## config.mk

```make
export PLATFORM = ihp-sg13g2
export DESIGN_NAME = image_stream_out
export DESIGN_NICKNAME = d
export VERILOG_FILES = /design/src/rtl/img_pkg.sv /design/src/rtl/image_addr_counter.sv /design/src/rtl/image_stream_out.sv
export SDC_FILE = /design/constraint.sdc
export NUM_CORES = 1
export LEC_CHECK = 0
export BUFFER_PORTS_ARGS = -buffer_cell sg13g2_buf_2
export CORE_UTILIZATION = 29
export CTS_BUF_LIST = sg13g2_buf_16
export CTS_CLUSTER_DIAMETER = 30
export DETAILED_ROUTE_END_ITERATION = 8
export GPL_TIMING_DRIVEN = 0
export PLACE_DENSITY = 0.57
export REMOVE_ABC_BUFFERS = 1
export SLEW_MARGIN = 0
export SYNTH_ARGS = -nofsm -noshare
export SYNTH_HDL_FRONTEND = slang
export SYNTH_SLANG_ARGS = --single-unit
```

## constraint.sdc

```tcl
create_clock -name clk -period 1.35 [get_ports clk]
set_input_delay 0.27 -clock clk [delete_from_list [all_inputs] [get_ports clk]]
set_output_delay 0.27 -clock clk [all_outputs]
set_load 0.05 [all_outputs]
```

## src/rtl/img_pkg.sv

```systemverilog
// img_pkg: frame geometry and streaming FSM states shared by image-side blocks
package img_pkg;
  localparam int IMG_W = 256;
  localparam int IMG_H = 256;
  localparam int N_PIXELS_DEF = IMG_W * IMG_H;
  typedef enum logic [2:0] {IDLE, REQ, WAIT, HOLD, DONE} stream_state_t;
endpackage

```

## src/rtl/image_addr_counter.sv

```systemverilog
// image_addr_counter: sequential pixel address generator with terminal-count flag
//   clk, rst (async, active-low)
//   load : restart at BASE_ADDR, pixel index 0
//   inc  : advance address and pixel index by one (address wraps modulo 2^ADDR_W)
//   addr : current registered address
//   last : current pixel index is N_PIXELS-1
module image_addr_counter
  import img_pkg::*;
#(
  parameter int ADDR_W = 32,
  parameter int N_PIXELS = N_PIXELS_DEF,
  parameter logic [ADDR_W-1:0] BASE_ADDR = '0
) (
  input  logic              clk,
  input  logic              rst,
  input  logic              load,
  input  logic              inc,
  output logic [ADDR_W-1:0] addr,
  output logic              last
);
  logic [ADDR_W-1:0] pixIdx;
  // index is tracked separately so the flag is independent of BASE_ADDR wrap-around
  assign last = pixIdx == ADDR_W'(N_PIXELS - 1);
  always_ff @(posedge clk or negedge rst)
    if (!rst) begin
      addr   <= BASE_ADDR;
      pixIdx <= '0;
    end else if (load) begin
      addr   <= BASE_ADDR;
      pixIdx <= '0;
    end else if (inc) begin
      addr   <= addr + ADDR_W'(1);
      pixIdx <= pixIdx + ADDR_W'(1);
    end
endmodule

```

## src/rtl/image_stream_out.sv

```systemverilog
// image_stream_out: drains one frame from the processed-image memory onto a valid/ready byte stream
//   clk, rst (async, active-low)
//   start/abort           : frame request / cancel
//   mem_addr, mem_rd      : memory read port (data valid the cycle after the address)
//   tx_data/tx_valid/tx_ready : byte stream to the sink
//   busy, done, byte_cnt  : status
module image_stream_out
  import img_pkg::*;
#(
  parameter int ADDR_W = 32,
  parameter int DATA_W = 8,
  parameter int N_PIXELS = N_PIXELS_DEF,
  parameter logic [ADDR_W-1:0] BASE_ADDR = '0
) (
  input  logic              clk,
  input  logic              rst,
  input  logic              start,
  input  logic              abort,
  output logic [ADDR_W-1:0] mem_addr,
  input  logic [DATA_W-1:0] mem_rd,
  output logic [DATA_W-1:0] tx_data,
  output logic              tx_valid,
  input  logic              tx_ready,
  output logic              busy,
  output logic              done,
  output logic [ADDR_W-1:0] byte_cnt
);
  stream_state_t state;
  logic last;
  logic load;
  logic inc;
  logic stop;
  assign stop = state != IDLE && abort;
  assign load = state == IDLE && start;
  // tx_ready only steers the address register, never an output combinationally
  assign inc = state == HOLD && !abort && tx_ready && !last;
  image_addr_counter #(
    .ADDR_W(ADDR_W),
    .N_PIXELS(N_PIXELS),
    .BASE_ADDR(BASE_ADDR)
  ) addrCounter (
    .clk(clk),
    .rst(rst),
    .load(load),
    .inc(inc),
    .addr(mem_addr),
    .last(last)
  );
  always_ff @(posedge clk or negedge rst)
    if (!rst) begin
      state    <= IDLE;
      tx_data  <= '0;
      tx_valid <= 1'b0;
      busy     <= 1'b0;
      done     <= 1'b0;
      byte_cnt <= '0;
    end else begin
      done <= 1'b0;
      if (stop) begin
        state    <= IDLE;
        tx_valid <= 1'b0;
        busy     <= 1'b0;
      end else
        case (state)
          IDLE:
            if (start) begin
              state    <= REQ;
              busy     <= 1'b1;
              byte_cnt <= '0;
            end
          REQ: state <= WAIT;
          WAIT: begin
            tx_data  <= mem_rd;
            tx_valid <= 1'b1;
            state    <= HOLD;
          end
          HOLD:
            if (tx_ready) begin
              tx_valid <= 1'b0;
              byte_cnt <= byte_cnt + ADDR_W'(1);
              state    <= last ? DONE : REQ;
              // done is registered on entry so it is high exactly for the DONE cycle
              done     <= last;
            end
          DONE: begin
            busy  <= 1'b0;
            state <= IDLE;
          end
          default: state <= IDLE;
        endcase
    end
endmodule
```

### After elaboration in Yosys (flattened, before gate mapping)

Cells that the tools add are included.

| storage, ports and cells | value |
|---|---|
| register bits | 110 |

| cells by class | value |
|---|---|
| add/subtract/negate cells | 3 |
| equality and inequality tests | 9 |
| mux-type cells | 21 |
| bitwise logic cells | 1 |
| reduce and logical (&&, ||, !) cells | 18 |

Operators with widths:

| cell | count |
|---|---|
| 32-bit 2-to-1 mux | 6 |
| 32-bit by 1-bit adder with 32-bit output, second input constant | 3 |
| 32-bit case mux with 2 select lines | 1 |
| 32-bit by 16-bit equality test with 1-bit output, second input constant | 1 |
| 3-bit 2-to-1 mux | 4 |
| 3-bit case mux with 4 select lines | 1 |
| 3-bit nonzero test | 3 |
| 2-bit AND reduction | 4 |
| 1-bit 2-to-1 mux | 7 |
| 3-bit by 2-bit equality test with 1-bit output, second input constant | 2 |
| 3-bit inequality test, second input constant | 2 |
| 1-bit logical AND | 5 |
| 2-bit inequality test, second input constant | 2 |
| 1-bit case mux with 2 select lines | 2 |
| 4-bit AND reduction | 1 |
| 2-bit nonzero test | 2 |
| 3-bit by 1-bit equality test with 1-bit output, second input constant | 1 |
| 3-bit equality test, second input constant | 1 |
| 3-bit logical NOT | 1 |
| 1-bit logical NOT | 2 |
| 1-bit inverter | 1 |

### Logic depth before layout (Yosys ltp)

Gate-level depths: netlist of run 1.

| depth | value |
|---|---|
| depth in word-level cells | 6 |
| gate-level depth with buffers | 10 |

### Cells and area by module

Synthesis of run 1 repeated with hierarchy kept, for this count alone.

| second synthesis, totals | value |
|---|---|
| cell total of the unflattened synthesis | 627 |
| area, all modules | 10759.3 µm² |

Modules (own cells, without submodules):

| module | times used | cells each | area each (µm²) | seq. area each (µm²) |
|---|---|---|---|---|
| image_addr_counter | 1 | 375 | 6419.3 | 3135.3 |
| image_stream_out | 1 | 252 | 4339.9 | 2253.5 |

### Worst setup path before layout of run 1

Ideal clock, no wire load.

| timing path | value |
|---|---|
| path kind | reg2reg |
| start | register addrCounter.addr[0] |
| end | register addrCounter.addr[21] |
| library setup time | 0.122 ns |
| data arrival time | 1.369 ns |
| data required time | 1.228 ns |
| setup slack | -0.141 ns |
| cell stages (with the launch flop) | 9 |
| buffers on the path | 3 |
| period minus slack after synthesis | 1.491 ns |
| cell sequence | dfrbpq_1 buf_8 nand4_1 buf_4 nor4_1 nand4_1 buf_2 nor4_1 mux2_1 |

| on the way | value |
|---|---|
| cells in the longest elaborated chain, start to end | 3 |

Ends and longest elaborated chain:

| element | RTL line | RTL |
|---|---|---|
| from (decl) | image_addr_counter.sv:18 | `output logic [ADDR_W-1:0] addr,` |
| from (signal assigned) | image_addr_counter.sv:32 | `addr <= addr + ADDR_W'(1);` |
| 32-bit by 1-bit adder with 32-bit output | image_addr_counter.sv:32 |  |
| 32-bit 2-to-1 mux | image_addr_counter.sv:31 | `end else if (inc) begin` |
| 32-bit 2-to-1 mux | image_addr_counter.sv:28 | `end else if (load) begin` |

Every way passes these cells. The select of a mux whose other input is x is not followed.
A chain may end at the register's enable or synchronous reset.

### Final worst setup path of run 1

| timing path | value |
|---|---|
| start | register addrCounter.pixIdx[17] |
| end | register addrCounter.pixIdx[6] |

| on the way | value |
|---|---|
| cells in the longest elaborated chain, start to end | 4 |

Ends and longest elaborated chain:

| element | RTL line | RTL |
|---|---|---|
| from (decl) | image_addr_counter.sv:21 | `logic [ADDR_W-1:0] pixIdx;` |
| from (signal assigned) | image_addr_counter.sv:33 | `pixIdx <= pixIdx + ADDR_W'(1);` |
| 32-bit by 16-bit equality test with 1-bit output | image_addr_counter.sv:23 | `assign last = pixIdx == ADDR_W'(N_PIXELS - 1);` |
| 1-bit logical NOT | image_stream_out.sv:36 | `assign inc = state == HOLD && !abort && tx_ready && !last;` |
| 1-bit logical AND | image_stream_out.sv:36 |  |
| 2-bit nonzero test (no line) | - |  |

Every way passes these cells.

==> summary.md, run 1 <==
| Metric | Value |
|---|---|
| Run status | `finished, violations left` |
| Failing checks | `max-fanout violations, negative setup slack` |
| CTS Buf Count | `17` |
| Max-fanout violation count | `1` |
| PnR worst setup slack | `-0.0215 ns` |
| Ports | `88` |
| # nets final | `886` |
| Clk Latency, worst-skew pair | `0.22 ns` |
| Util after Layout | `36.7%` |
| Worst path arrival time | `1.47 ns` |
| CP Max Fanout | `5` |
| Vias in the first global route | `5344` |
| CTS tree | `built` |
| Sink Count | `110` |
| Synthesized cell area | `11300 µm²` |
| Least-Margin Pin Slew | `0.557 ns` |
| Max VDD drop | `11.8 mV` |
| Most frequent cells in the layout | `111 x buf_2, 96 x buf_1, 74 x dfrbpq_1` |
| CP required | `1.45 ns` |
| Syn. warnings | `1` |
| Site row count | `51` |
| Pin count of the biggest net entering global routing | `17` |
| Synth cell types | `34` |
| First-pass GRT wire length | `36400 µm` |
| Post-Route WL | `24500 µm` |
| Fmax | `729 MHz` |
| Setup violations, final | `3` |
| Max-slew violations | `0` |
| Die area | `54000 µm²` |
| Commonest non-fill, non-tap cell in the layout | `buf_2` |
| CTS root buffer | `buf_16` |
| Post-synthesis sequential area ratio | `47.7%` |
| P_leak | `1.58 µW` |
| Die Height | `232 µm` |
| #FFs+latches synth | `110` |
| Setup TNS Final | `-0.0362 ns` |
| R2R Setup Slk | `-0.02 ns` |
| Final period util | `102%` |
| Total power divided by cell area | `625 nW/µm²` |
| Fin crit period | `1.37 ns` |
| Antenna Nets Post-Route | `0` |
| Crit path kind | `flip-flop to flip-flop` |
| Gate count after technology mapping | `673` |
| Clock buffer depth | `2` |
| Vias per cell | `6.28` |
| Tap Count | `0` |
| Post-synth top flop | `dfrbpq_1` |
| Layout cell share with drive strength beyond 1 | `26.7%` |
| Via count | `5480` |
| Drt drc | `0` |
| CP endpoint kind | `flip-flop` |
| Worst Skew | `0.00425 ns` |
| DR pass1 iterations | `4` |
| Starting Density | `29.8%` |
| Clk slew on worst S/H paths | `0.03 ns` |
| Core area | `37900 µm²` |
| Hold Path Class | `input port to flip-flop` |
| Die width | `232 µm` |
| Slew headroom | `77.8%` |
| Congestion Overflow GR | `0` |
| Port-buffer cells | `87` |
| Routed len/inst | `28.1 µm` |
| Crit path launch type | `flip-flop` |
| Area Growth Syn to Fin | `23.3%` |
| RSZ-0062 raised after global routing | `yes` |
| Gr usage total | `5.71%` |
| GP Congestion | `0.504` |
| H-tree depth | `4` |
| DP HPWL | `17000 µm` |
| Total of max-cap violations | `0` |
| DRT iter0 DRCs | `191` |
| Final hold viol count | `0` |
| Syn_area_per_cell | `16.8 µm²` |
| Initial antenna violation count | `0` |
| # diodes | `0` |
==> registers in the layout (all words and copies together) (netlist names) <==
| signal | count |
|---|---|
| byte_cnt | 32 |
| tx_data | 8 |
| busy | 1 |
| addrCounter.addr | 32 |
| done | 1 |
| addrCounter.pixIdx | 32 |
| state | 3 |
| tx_valid | 1 |
==> layout make-up <==
cell class / count / area (µm²)
timing repair buffer: 233 / 2320
clock inverter: 2 / 10.9
fill: 2421 / 24000
multi-input combinational: 482 / 5220
inverter: 29 / 158
sequential: 110 / 5450
clock buffer: 17 / 771
==> synthesized netlist by cell type, types with 5 or more instances <==
library cell  count  area share (%)
dfrbpq_1        110              48
o21ai_1          57             4.6
a21oi_1          52             4.2
nor2_1           51             3.3
nand3_1          42             3.4
nand2_1          41             2.6
nand4_1          40             3.9
or3_1            30             3.4
inv_1            29             1.4
mux2_1           23             3.7
and2_1           21             1.7
nor3_1           18             1.4
buf_1            16             1.0
buf_2            14             1.1
and4_1           13             1.7
xnor2_1          13             1.7
buf_8            12             2.5
xor2_1           12             1.5
nand3b_1         11             1.2
buf_4            10             1.3
nor4_1            9            0.87
nor4_2            9             1.7
and3_1            6            0.67
or2_1             5            0.40
or4_1             5            0.64
==> power by group <==
group          internal [µW]  switching (µW)
Clock                   1820             953
Sequential              4700            87.4
Combinational            385             756
==> per-layer routing <==
| layer | global-route usage [%] | wire length, µm | vias up |
|---|---|---|---|
| Metal1 | - | - | 2879 |
| Metal3 | 10.0 | 11600 | 73 |
| Metal5 | 0 | 0 | - |
| Metal4 | 0 | 274 | 0 |
| Metal2 | 13.1 | 12700 | 2528 |
==> cells by family (layout without fill, tap and decap cells) <==
kind of cell / Yosys count / after routing / synth area share, %
AO/OA/AOI/OAI: 120 / 120 / 10.0
AND/OR/NAND/NOR: 314 / 314 / 28.1
buffers and inverters: 81 / 281 / 7.34
multiplexers: 23 / 23 / 3.69
XOR/XNOR: 25 / 25 / 3.21
flip-flops: 110 / 110 / 47.7
==> final timing paths <==
kind | from | endpoint | depth (start not counted)
min reg2reg | state[2]$_DFFE_PN0P_ | state[0]$_DFFE_PN0P_ | 1
max reg2reg | addrCounter.pixIdx[17]$_DFFE_PN0P_ | addrCounter.pixIdx[6]$_DFFE_PN0P_ | 8
min | mem_rd[4] | tx_data[4]$_DFFE_PN0P_ | 2
max | addrCounter.pixIdx[17]$_DFFE_PN0P_ | addrCounter.pixIdx[6]$_DFFE_PN0P_ | 8
max in group asynchronous | rst | byte_cnt[3]$_DFFE_PN0P_ | 5
min in group asynchronous | rst | addrCounter.pixIdx[23]$_DFFE_PN0P_ | 3
==> timing repair <==
action,CTS,global route
gates resized for setup,67,67
setup buffers,25,55
pin swaps,17,57
setup endpoints to repair,89,69
endpoints found under the hold margin,0,0
cloned,0,0
hold buffers,0,0
==> stage by stage <==
| stage | total power, µW | setup WS, ns | hold slack [ns] | area [µm²] | std cells |
|---|---|---|---|---|---|
| floorplan | 5390 | -0.877 | 0.279 | 10600 | 621 |
| global placement | 5750 | -1.70 | 0.298 | 11400 | 708 |
| detailed placement | 5830 | -0.527 | 0.303 | 11900 | 776 |
| CTS | 8660 | 0.00282 | 0.221 | 13100 | 818 |
| global route | 8960 | -0.0930 | 0.223 | 13900 | 873 |
| finish | 8700 | -0.0215 | 0.243 | 13900 | 873 |
==> critical path, cell delays in order, from the launching register on <==
cell      delay, ns
dfrbpq_1       0.23
nor4_2         0.19
nand4_1        0.17
o21ai_1        0.20
buf_8          0.14
buf_16         0.08
buf_16         0.07
nor3_2         0.04
mux2_1         0.14
Note: power is estimated with default switching activity, not from simulation.
==> run 2: changes to the inputs <==
==> constraint.sdc (replaced) <==
create_clock -name clk -period 1.3 [get_ports clk]
set_input_delay 0.26 -clock clk [delete_from_list [all_inputs] [get_ports clk]]
set_output_delay 0.26 -clock clk [all_outputs]
set_load 0.05 [all_outputs]
==> summary.md, run 2 (same netlist as run 1, synthesis figures left out) <==
| Metric | Value |
|---|---|
| WHS | `0.233 ns` |
| Vias in the first global route | `5470` |
| # hold bufs at CTS | `0` |
| Via count | `5578` |
| Hold Path Class | `input port to flip-flop` |
| DP HPWL | `17000 µm` |
| Crit path launch type | `flip-flop` |
| R2R Setup Slk | `-0.05 ns` |
| Max VDD drop | `12.2 mV` |
| Failing checks | `max-fanout violations, negative setup slack` |
| # nets final | `922` |
| Fmax | `741 MHz` |
| DRT iter0 DRCs | `215` |
| Die Height | `232 µm` |
| Layout cell share with drive strength beyond 1 | `28.8%` |
| Congestion Overflow GR | `0` |
| Core area | `37900 µm²` |
| Vias per cell | `6.14` |
| CP Max Fanout | `5` |
| Max-slew violations | `0` |
| Clock buffer depth | `2` |
| Worst Skew | `0.00402 ns` |
| Hold path depth | `2` |
| R2R cell count | `8` |
| Ports | `88` |
| # diodes | `0` |
| Site row count | `51` |
| Sink Count | `110` |
| Die area | `54000 µm²` |
| Total of max-cap violations | `0` |
| Clk Latency, worst-skew pair | `0.22 ns` |
| P_leak | `1.55 µW` |
| Area Growth Syn to Fin | `28.1%` |
| Pin count of the biggest net entering global routing | `17` |
| PnR worst setup slack | `-0.0489 ns` |
| First-pass GRT wire length | `37200 µm` |
| Util after Layout | `38.2%` |
| Final period util | `104%` |
| Max-fanout violation count | `1` |
| CTS root buffer | `buf_16` |
| Antenna Nets Post-Route | `0` |
| Run status | `finished, violations left` |
| Crit path kind | `flip-flop to flip-flop` |
| Starting Density | `29.8%` |
| H-tree depth | `4` |
| Least-Margin Pin Slew | `0.570 ns` |
| Clk slew on worst S/H paths | `0.03 ns` |
| Overall power | `9060 µW` |
| Tap Count | `0` |
| Cell area after layout | `14500 µm²` |
| CTS tree | `built` |
| FILL cells | `2406` |
| Initial antenna violation count | `0` |
| DR pass1 iterations | `4` |
| CP required | `1.40 ns` |
| Drt drc | `0` |
| CP endpoint kind | `flip-flop` |
| CTS Buf Count | `17` |
| Final hold viol count | `0` |
| Fin crit period | `1.35 ns` |
| Most frequent cells in the layout | `121 x buf_1, 112 x buf_2, 65 x dfrbpq_1` |
| RSZ-0062 raised after global routing | `yes` |
| Port-buffer cells | `87` |
| Worst path arrival time | `1.45 ns` |
| Post-Route WL | `24900 µm` |
| Post-DP Area | `11900 µm²` |
| Setup violations, final | `23` |
| GP Congestion | `0.504` |
| Commonest non-fill, non-tap cell in the layout | `buf_1` |
| Largest regs | `addrCounter.addr x32, addrCounter.pixIdx x32, byte_cnt x32` |
| Routed len/inst | `27.4 µm` |
| Gr usage total | `5.84%` |
| Slew headroom | `77.3%` |
| Die width | `232 µm` |
| Total power divided by cell area | `626 nW/µm²` |
[run 2: cell types whose count changed in the layout (fill, tap and decap cells not counted), moves of 2 or more]
cell      previous run  this run
nor4_1               4         0
dfrbpq_1            74        65
buf_8                9        19
a21oi_1             51        47
a21oi_2              5         9
nor3_2               8        10
nor4_2              14        18
nor3_1              11         9
dfrbpq_2            36        45
buf_1               96       121
[run 2: power breakdown]
| part | switching [µW] | total, µW | internal [µW] |
|---|---|---|---|
| logic | 798 | 1230 | 428 |
| registers | 83.1 | 4960 | 4880 |
| clock network | 980 | 2870 | 1890 |
| total | 1860 | 9060 | 7200 |
[run 2: repair_timing]
action	in CTS	in global routing
gates resized for setup	99	80
endpoints found under the setup margin	98	79
setup buffers	56	64
pin swaps	34	90
[run 2: layout make-up]
cell class / count / area (µm²) / share of cell area (%)
flip-flops and latches: 110 / 5470 / 37.8
multi-input cells: 482 / 5290 / 36.6
repair buffers: 269 / 2770 / 19.2
clock buffers: 17 / 771 / 5.33
inverters: 29 / 158 / 1.09
clock inverters: 2 / 10.9 / 0.0752
[run 2: path summary, 6_finish.rpt]
kind | start | end
setup / recovery | addrCounter.pixIdx[25]$_DFFE_PN0P_ | addrCounter.pixIdx[6]$_DFFE_PN0P_
hold reg to reg | state[2]$_DFFE_PN0P_ | state[0]$_DFFE_PN0P_
hold / removal | mem_rd[4] | tx_data[4]$_DFFE_PN0P_
setup reg to reg | addrCounter.pixIdx[25]$_DFFE_PN0P_ | addrCounter.pixIdx[6]$_DFFE_PN0P_
min in group asynchronous | rst | addrCounter.pixIdx[23]$_DFFE_PN0P_
max in group asynchronous | rst | byte_cnt[1]$_DFFE_PN0P_
[run 2: per-layer routing]
metal,share of wire (%),wire (µm),vias up,global-route usage (%)
Metal4,1.3,324,0,0
Metal2,52,12900,2571,13.6
Metal3,47,11700,57,10.1
Metal1,-,-,2950,-
Metal5,0,0,-,0
[run 2: worst max-delay path, stage by stage (launching register included)]
cell,delay [ns]
dfrbpq_1,0.21
nor4_2,0.19
nand4_1,0.22
o21ai_1,0.18
buf_8,0.13
buf_16,0.08
buf_16,0.07
nor3_2,0.03
mux2_1,0.12
[run 2: per-stage QoR]
stage          setup TNS (ns)  instances  worst slack [ns]
3_5_place_dp           -29.20        776            -0.577
3_3_place_gp          -167.90        708             -1.75
2_1_floorplan          -37.80        621            -0.927
5_1_grt                 -3.64        909            -0.120
6_report               -0.605        909           -0.0489
4_1_cts             -0.000946        849         -0.000946
==> run 3: changes to the inputs <==
--- a/config.mk
+++ b/config.mk
@@ -13,6 +13,7 @@
 export GPL_TIMING_DRIVEN = 0
 export PLACE_DENSITY = 0.57
 export REMOVE_ABC_BUFFERS = 1
+export SETUP_SLACK_MARGIN = 0.05
 export SLEW_MARGIN = 0
 export SYNTH_ARGS = -nofsm -noshare
 export SYNTH_HDL_FRONTEND = slang
==> summary.md, run 3 (same netlist as run 1, synthesis figures left out) <==
| Metric | Value |
|---|---|
| Run status | `finished, violations left` |
| Failing checks | `max-fanout violations, negative setup slack` |
| # diodes | `0` |
| Worst path max stage delay | `0.22 ns` |
| Top cell family by delay on the critical path | `simple AND/OR/NAND/NOR gates` |
| Post-Route WL | `25300 µm` |
| Crit path launch type | `flip-flop` |
| Total of max-cap violations | `0` |
| Sink Count | `110` |
| GP Congestion | `0.504` |
| Clk slew on worst S/H paths | `0.03 ns` |
| P_leak | `1.54 µW` |
| Routed len/inst | `27.2 µm` |
| Port-buffer cells | `87` |
| Layout cell share with drive strength beyond 1 | `30.4%` |
| CP Max Fanout | `5` |
| Largest regs | `addrCounter.addr x32, addrCounter.pixIdx x32, byte_cnt x32` |
| DP HPWL | `17000 µm` |
| Crit path kind | `flip-flop to flip-flop` |
| Worst path most repeated cell | `buf_16` |
| First-pass GRT wire length | `37400 µm` |
| Least-Margin Pin Slew | `0.269 ns` |
| Clock buffer depth | `2` |
| DR pass1 iterations | `4` |
| Worst path arrival time | `1.43 ns` |
| Buf+Inv Stages, Crit Path | `3` |
| Drt drc | `0` |
| Hold Path Class | `input port to flip-flop` |
| Core area | `37900 µm²` |
| Final period util | `102%` |
| CTS Buf Count | `17` |
| Max-fanout violation count | `1` |
| Congestion Overflow GR | `0` |
| Starting Density | `29.8%` |
| Setup violations, final | `20` |
| Die Height | `232 µm` |
| Total power divided by cell area | `612 nW/µm²` |
| Max VDD drop | `12.4 mV` |
| CP required | `1.40 ns` |
| Fmax | `754 MHz` |
| WHS | `0.232 ns` |
| Critical Path, Cell by Cell | `nor4_2 > nand4_1 > o21ai_1 > buf_8 > buf_16 > buf_16 > nor3_2 > mux2_1` |
| CTS root buffer | `buf_16` |
| Via count | `5739` |
| Overall power | `9130 µW` |
| H-tree depth | `4` |
| CTS tree | `built` |
| Tap Count | `0` |
| RSZ-0062 raised after global routing | `yes` |
| Antenna Nets Post-Route | `0` |
| Clk Latency, worst-skew pair | `0.22 ns` |
| Worst Skew | `0.00544 ns` |
| Slew headroom | `89.3%` |
| # hold bufs at CTS | `0` |
| Ports | `88` |
| Reg2reg start | `addrCounter.pixIdx[24]$_DFFE_PN0P_` |
| # nets final | `943` |
| Hold Startpoint | `mem_rd[4]` |
| Vias per cell | `6.17` |
| Pin count of the biggest net entering global routing | `17` |
| Vias in the first global route | `5526` |
| Commonest non-fill, non-tap cell in the layout | `buf_1` |
| Gr usage total | `5.84%` |
| CP endpoint kind | `flip-flop` |
| Crit path launch | `addrCounter.pixIdx[24]$_DFFE_PN0P_` |
| Fin crit period | `1.33 ns` |
| Util after Layout | `39.3%` |
| PnR worst setup slack | `-0.0268 ns` |
| Most frequent cells in the layout | `135 x buf_1, 108 x buf_2, 62 x dfrbpq_1` |
| Max-slew violations | `0` |
| DRT iter0 DRCs | `184` |
| Site row count | `51` |
| Initial antenna violation count | `0` |
| Die area | `54000 µm²` |
| Final hold viol count | `0` |
| Slowest CP cell | `dfrbpq_1` |
| Die width | `232 µm` |
| Area Growth Syn to Fin | `31.9%` |
[run 3: routing by layer]
metal / share of wire [%] / routed length (µm) / global-route usage [%]
Metal5: 0 / 0 / 0
Metal4: 1.4 / 366 / 0
Metal3: 47 / 11800 / 10.1
Metal2: 52 / 13100 / 13.6
[run 3: report_power, final]
group | switching [µW] | total [µW] | internal, µW
Clock | 977 | 2870 | 1890
Sequential | 78.6 | 4960 | 4880
Combinational | 821 | 1300 | 474
[run 3: final timing paths]
check | cells past startpoint | to | slack (ns)
hold reg to reg | 1 | state[0]$_DFFE_PN0P_ | 0.30
setup / recovery | 8 | addrCounter.pixIdx[6]$_DFFE_PN0P_ | -0.03
min in group asynchronous | 3 | addrCounter.pixIdx[23]$_DFFE_PN0P_ | 0.58
max in group asynchronous | 5 | byte_cnt[3]$_DFFE_PN0P_ | 0.19
setup reg to reg | 8 | addrCounter.pixIdx[6]$_DFFE_PN0P_ | -0.03
hold / removal | 2 | tx_data[4]$_DFFE_PN0P_ | 0.23
[run 3: metrics by stage]
| stage | setup TNS (ns) | instances | cell area (µm²) | worst slack [ns] |
|---|---|---|---|---|
| floorplan | -37.80 | 621 | 10600 | -0.927 |
| global placement | -167.90 | 708 | 11400 | -1.75 |
| detailed placement | -29.20 | 776 | 11900 | -0.577 |
| CTS | -0.0114 | 861 | 13800 | -0.00676 |
| global route | -3.00 | 930 | 14900 | -0.0859 |
| finish | -0.173 | 930 | 14900 | -0.0268 |
[run 3: area by class of cell]
type                       instances  area [µm²]
multi-input combinational        482        5350
inverter                          29         158
clock buffer                      17         771
timing repair buffer             290        3140
fill                            2361       23000
clock inverter                     2        10.9
sequential                       110        5480
[run 3: worst reg2reg max path: cells and delay by family (launching register included)]
kind,cells,stage delay (ns)
AO/OA/AOI/OAI,1,0.18
flip-flops,1,0.22
buffers and inverters,3,0.28
multiplexers,1,0.13
AND/OR/NAND/NOR,3,0.41
[run 3: what timing repair did]
item                                    CTS  global route
gates resized for setup                 134            83
pin swaps                                58            81
gates cloned                              0             0
endpoints found under the setup margin  103            94
setup buffers                            67            71
